===== src/rtl/counter_cascade_if.sv =====
`default_nettype none
// ----------------------------------------------------------------------------
// counter_cascade_if: control/data bundle for counter_cascade.        Rev 1.0
// ----------------------------------------------------------------------------
interface counter_cascade_if #(
  parameter int DIGITS = 4,
  parameter int DW     = 4
) ();
  logic                   en_i;
  logic                   up_i;
  logic                   clr_i;
  logic                   load_i;
  logic [DIGITS*DW-1:0]   load_val_i;
  logic [DIGITS*DW-1:0]   count_o;
  logic                   tc_o;
  logic                   ovf_o;

  modport master (
    output en_i, up_i, clr_i, load_i, load_val_i,
    input  count_o, tc_o, ovf_o
  );

  modport slave (
    input  en_i, up_i, clr_i, load_i, load_val_i,
    output count_o, tc_o, ovf_o
  );
endinterface
`default_nettype wire


===== src/rtl/counter_cascade.sv =====
`default_nettype none
// ----------------------------------------------------------------------------
// counter_cascade: multi-digit modulo-M up/down counter, sticky ovf.  Rev 1.0
// ----------------------------------------------------------------------------
module counter_cascade #(
  parameter int DIGITS = 4,
  parameter int M      = 10,
  parameter int DW     = 4
) (
  input  logic               clk,
  input  logic               rst,
  counter_cascade_if.slave   cnt_if
);

  localparam logic [DW-1:0] LAST = DW'(M - 1);

  logic [DIGITS-1:0][DW-1:0] count_q;
  logic [DIGITS-1:0][DW-1:0] count_d;
  logic [DIGITS-1:0][DW-1:0] load_d;
  logic                      ovf_q;
  logic                      wrap_d;

  // A digit steps while every digit below it sits at its terminal value;
  // the carry out of the top digit is the whole-counter wrap.
  always_comb begin
    logic          step;
    logic [DW-1:0] dig;
    logic [DW-1:0] fld;
    step    = 1'b1;
    dig     = '0;
    fld     = '0;
    count_d = count_q;
    load_d  = '0;
    for (int i = 0; i < DIGITS; i++) begin
      dig = count_q[i];
      if (step) begin
        if (cnt_if.up_i) count_d[i] = (dig == LAST) ? '0 : dig + DW'(1);
        else             count_d[i] = (dig == '0) ? LAST : dig - DW'(1);
      end
      step = step & (cnt_if.up_i ? (dig == LAST) : (dig == '0));
      fld       = cnt_if.load_val_i[i*DW +: DW];
      load_d[i] = (fld > LAST) ? LAST : fld;
    end
    wrap_d = step;
  end

  always_ff @(posedge clk or posedge rst) begin
    if (rst) begin
      count_q <= '0;
      ovf_q   <= 1'b0;
    end else if (cnt_if.clr_i) begin
      count_q <= '0;
      ovf_q   <= 1'b0;
    end else if (cnt_if.load_i) begin
      count_q <= load_d;
      ovf_q   <= 1'b0;
    end else if (cnt_if.en_i) begin
      count_q <= count_d;
      if (wrap_d) ovf_q <= 1'b1;
    end
  end

  assign cnt_if.count_o = count_q;
  assign cnt_if.ovf_o   = ovf_q;
  assign cnt_if.tc_o    = cnt_if.en_i & wrap_d;

endmodule
`default_nettype wire


===== src/flat_wrapper.sv =====
// flat-port wrapper written by rule: the top's interface ports become plain ports
module counter_cascade_flat 
#(
  parameter int DIGITS = 4,
  parameter int M      = 10,
  parameter int DW     = 4
)
  (clk, rst, cnt_if_en_i, cnt_if_up_i, cnt_if_clr_i, cnt_if_load_i, cnt_if_load_val_i, cnt_if_count_o, cnt_if_tc_o, cnt_if_ovf_o);
  counter_cascade_if #(.DIGITS(DIGITS), .DW(DW)) cnt_if_i ();
  input  logic clk;
  input  logic rst;
  input wire logic [$bits(cnt_if_i.en_i)-1:0] cnt_if_en_i;
  input wire logic [$bits(cnt_if_i.up_i)-1:0] cnt_if_up_i;
  input wire logic [$bits(cnt_if_i.clr_i)-1:0] cnt_if_clr_i;
  input wire logic [$bits(cnt_if_i.load_i)-1:0] cnt_if_load_i;
  input wire logic [$bits(cnt_if_i.load_val_i)-1:0] cnt_if_load_val_i;
  output wire logic [$bits(cnt_if_i.count_o)-1:0] cnt_if_count_o;
  output wire logic [$bits(cnt_if_i.tc_o)-1:0] cnt_if_tc_o;
  output wire logic [$bits(cnt_if_i.ovf_o)-1:0] cnt_if_ovf_o;
  assign cnt_if_i.en_i = cnt_if_en_i;
  assign cnt_if_i.up_i = cnt_if_up_i;
  assign cnt_if_i.clr_i = cnt_if_clr_i;
  assign cnt_if_i.load_i = cnt_if_load_i;
  assign cnt_if_i.load_val_i = cnt_if_load_val_i;
  assign cnt_if_count_o = cnt_if_i.count_o;
  assign cnt_if_tc_o = cnt_if_i.tc_o;
  assign cnt_if_ovf_o = cnt_if_i.ovf_o;
  counter_cascade #(.DIGITS(DIGITS), .M(M), .DW(DW)) u_core (.clk(clk), .rst(rst), .cnt_if(cnt_if_i));
endmodule

===== config.mk =====
export PLATFORM = ihp-sg13g2
export DESIGN_NAME = counter_cascade_flat
export DESIGN_NICKNAME = d
export VERILOG_FILES = /design/src/rtl/counter_cascade_if.sv /design/src/rtl/counter_cascade.sv /design/src/flat_wrapper.sv
export SDC_FILE = /design/constraint.sdc
export NUM_CORES = 1
export LEC_CHECK = 0
export ABC_CLOCK_PERIOD_IN_PS = 2800
export BUFFER_PORTS_ARGS = -buffer_cell sg13g2_buf_4
export CORE_MARGIN = 30
export CORE_UTILIZATION = 55
export DETAILED_ROUTE_END_ITERATION = 6
export MAX_ROUTING_LAYER = Metal4
export PLACE_DENSITY = 0.8
export SYNTH_ARGS = -nofsm -noshare
export SYNTH_HDL_FRONTEND = slang
export SYNTH_SLANG_ARGS = --single-unit

===== constraint.sdc =====
create_clock -name clk -period 2.8 [get_ports clk]
set_clock_uncertainty 0.2 [all_clocks]
set_input_delay 0.42 -clock clk [delete_from_list [all_inputs] [get_ports clk]]
set_output_delay 0.42 -clock clk [all_outputs]
set_load 0.02 [all_outputs]

==> flow_summary_export.csv <==
group,metric,value,unit
route,dr_total_vias,1724,
synthesis,synth.avg_cell_area,13.14,um2
critical_path,worst_path_most_repeated_cell,"buf_1",
clock_network,cts.htree.levels,2,
grt,grt_overflow,0,
critical_path,crit_path_end_kind,"output port",
critical_path,reg2reg_from,"u_core.cnt_if.count_o[9]$_DFFE_PP0P_",
synthesis,netlist_instances,229,
timing,period_minus_slack,2123,ps
synthesis,syn_area,3008,um2
floorplanning,rows,19,
min_path,worstHoldPathCells,2,
route,via_per_inst,6.070,
synthesis,seq_area_frac_synth,27.69,%
power,switching_share,25.31,%
placed_design,io_buffer_count,39,
power,power_density,185.6,nW/um2
floorplanning,die_area,17940,um2
clock_network,cts_setup_buffers,0,
power,p_seq_share,53.5,%
cells_and_area,post-route-cell-area,3612,um2
clock_network,numCtsBuffers,5,
route,drtPass1Iterations,4,
timing,finalCritPeriodShare,75.81,%
floorplanning,die_w,134.0,um
critical_path,worst-path-buf-inv,5,
timing,slew_violations,0,
cells_and_area,final_cells,284,
power,vdd_ir_drop_max,2.206,mV
synthesis,synthesis.nets,251,
timing,hold_slack,86.57,ps
route,drt_wl_total,6.660,mm
timing,setup_violations,0,
placed_design,gp_congestion,0.6075,
floorplanning,die_h,134.0,um
placed_design,place_worst_setup_slack,667.0,ps
floorplanning,coreArea,5274,um2
clock_network,cts_hold_buf,0,
timing,rsz0062_at_grt,"false",
route,drc,0,
run_status,status,"finished, final reports clean",
floorplanning,ios,40,
critical_path,slowest_stage,"buf_1",
job,cap_violations,0,
cells_and_area,fillers,297,
grt,grt_pass1_vias,1700,
power,p_leak,121.0,nW
cells_and_area,drive_gt1_share,17.96,%
critical_path,critPathArrivalTime,1500,ps
timing,fin_tns_setup,0,ps
power,power_frac_comb,26.6,%
critical_path,critPathMaxFanout,7,
critical_path,ff2ff_path_depth,6,
cells_and_area,multi_input_comb_area,1858,um2
clock_network,clock_latency,190,ps
floorplanning,taps,0,
critical_path,crit_path_cell_trace,"buf_4, buf_1, buf_1, and2_1, a21oi_1, nor4_2, buf_1, and2_1, buf_4",
power,p_switching,0.1697,mW
synthesis,ys_ff_latch,17,
cells_and_area,regArea,832.8,um2
cells_and_area,diodes,0,
timing,drv_fanout,0,
power,power.internal,0.5007,mW
route,initialDrtViolationCount,88,
cells_and_area,finalNetCount,305,
clock_network,cts_resized,0,
grt,antenna_found_initial,0,
critical_path,cp.depth,9,
cells_and_area,final_cell_mix,"buf_4, buf_1, nor2_1",
critical_path,crit_type,"input pin to output port",
placed_design,dp_cells,276,
route,antenna_left,0,
floorplanning,start_util,57.03,%
grt,grt_pass1_wl,10.40,mm
clock_network,cts_num_sinks,17,
timing,relSlewSlack,89.65,%
cells_and_area,syn2layout_area_growth,20.08,%
min_path,min_path_type,"flip-flop to flip-flop",
clock_network,clkTransAtPathRegs,40,ps
clock_network,cts-root-buf,"buf_4",
timing,finalHoldViolations,0,
min_path,hold_start,"u_core.cnt_if.ovf_o$_DFFE_PP0P_",
grt,grt_max_degree,9,
power,clockPowerShare,19.9,%
clock_network,ctsLongestPathBuffers,2,
critical_path,cpPeakStageDelay,170,ps
clock_network,cts_tree,"built",
critical_path,critPathTopFamily,"buffers and inverters",
critical_path,cp-startpoint,"cnt_if_up_i",
timing,layout_setup_ws,677.3,ps
critical_path,r2r_slack,1340,ps
timing,fmax,0.4711,GHz
synthesis,yosys_warnings,1,
route,wl_per_cell,23.45,um
critical_path,cp_data_required_time,2180,ps
grt,grtUsageTotal,7.143,%
placed_design,dpl.hpwl,5.470,mm
placed_design,dpl-instance-area,3524,um2
timing,tightest_slew,259.5,ps
cells_and_area,layout_commonest_cell,"buf_4",
critical_path,start_kind,"input pin",
synthesis,synth_cell_types,29,
## state kept, by name, indices dropped and copies added, names as in the netlist
name and count:
u_core.cnt_if.count_o 16, u_core.cnt_if.ovf_o 1
## power by group through the flow
stage	combinational [mW]	sequential (mW)	clock, mW
3_5_place_dp	0.178	0.362	0
5_1_grt	0.196	0.360	0.148
3_3_place_gp	0.177	0.362	0
4_1_cts	0.180	0.358	0.137
2_1_floorplan	0.116	0.369	0
6_report	0.179	0.359	0.133
## Yosys cell counts, drive strengths merged
cell / count / area share (%)
a22oi: 6 / 2.2
nor4: 8 / 3.3
o21ai: 21 / 6.3
nor3: 10 / 3.0
dfrbpq: 17 / 28
inv: 9 / 1.6
nand2b: 12 / 3.6
nor2b: 5 / 1.5
nand3b: 3 / 1.3
nand3: 9 / 2.7
mux2: 9 / 5.7
or2: 9 / 2.8
a21oi: 16 / 4.8
a221oi: 12 / 5.8
a21o: 3 / 1.3
and3: 1 / 0.42
and2: 11 / 3.4
nor2: 25 / 6.0
nand2: 8 / 1.9
nand4: 4 / 1.4
xnor2: 9 / 4.3
buf: 22 / 8.9
## per-layer routing
metal	global-route usage [%]	share of wire, %	up-vias	wire, um
Metal5	-	0	-	0
Metal4	0	1.6	0	108
Metal3	7.426	41	19	2723
Metal2	13.92	57	775	3828
Metal1	-	-	930	-
## logic make-up (layout without fill, tap and decap cells)
kind of cell,after synthesis,count (layout),synth area share (%)
xor+xnor,9,9,4.343
buf+inv,31,86,10.56
mux,9,9,5.670
compound gates,58,58,20.38
simple gates,105,105,31.37
flops,17,17,27.69
## worst paths after layout
check | end
min reg2reg | u_core.cnt_if.ovf_o$_DFFE_PP0P_
min in group asynchronous | u_core.cnt_if.count_o[13]$_DFFE_PP0P_
max reg2reg | u_core.cnt_if.count_o[13]$_DFFE_PP0P_
max | cnt_if_tc_o
min | u_core.cnt_if.ovf_o$_DFFE_PP0P_
max in group asynchronous | u_core.cnt_if.count_o[10]$_DFFE_PP0P_
## metrics by stage
stage	total power [mW]	utilization, %
2_1_floorplan	0.4851	-
3_3_place_gp	0.5388	66.80
3_5_place_dp	0.5407	66.80
4_1_cts	0.6746	68.49
5_1_grt	0.7042	68.49
6_report	0.6705	68.49
## worst min-delay path, cell delays in order, from the launching register on
cell and delay [ps]:
dfrbpq_1 180, a21oi_1 40, nor2_1 30
## layout make-up
class | count | area share, %
Timing Repair Buffer | 69 | 21.70
Clock buffer | 5 | 2.009
Clock inverter | 3 | 0.4520
Sequential cell | 17 | 23.05
Inverter | 9 | 1.356
Multi-Input combinational cell | 181 | 51.43
Power figures use the tool's default switching activity.
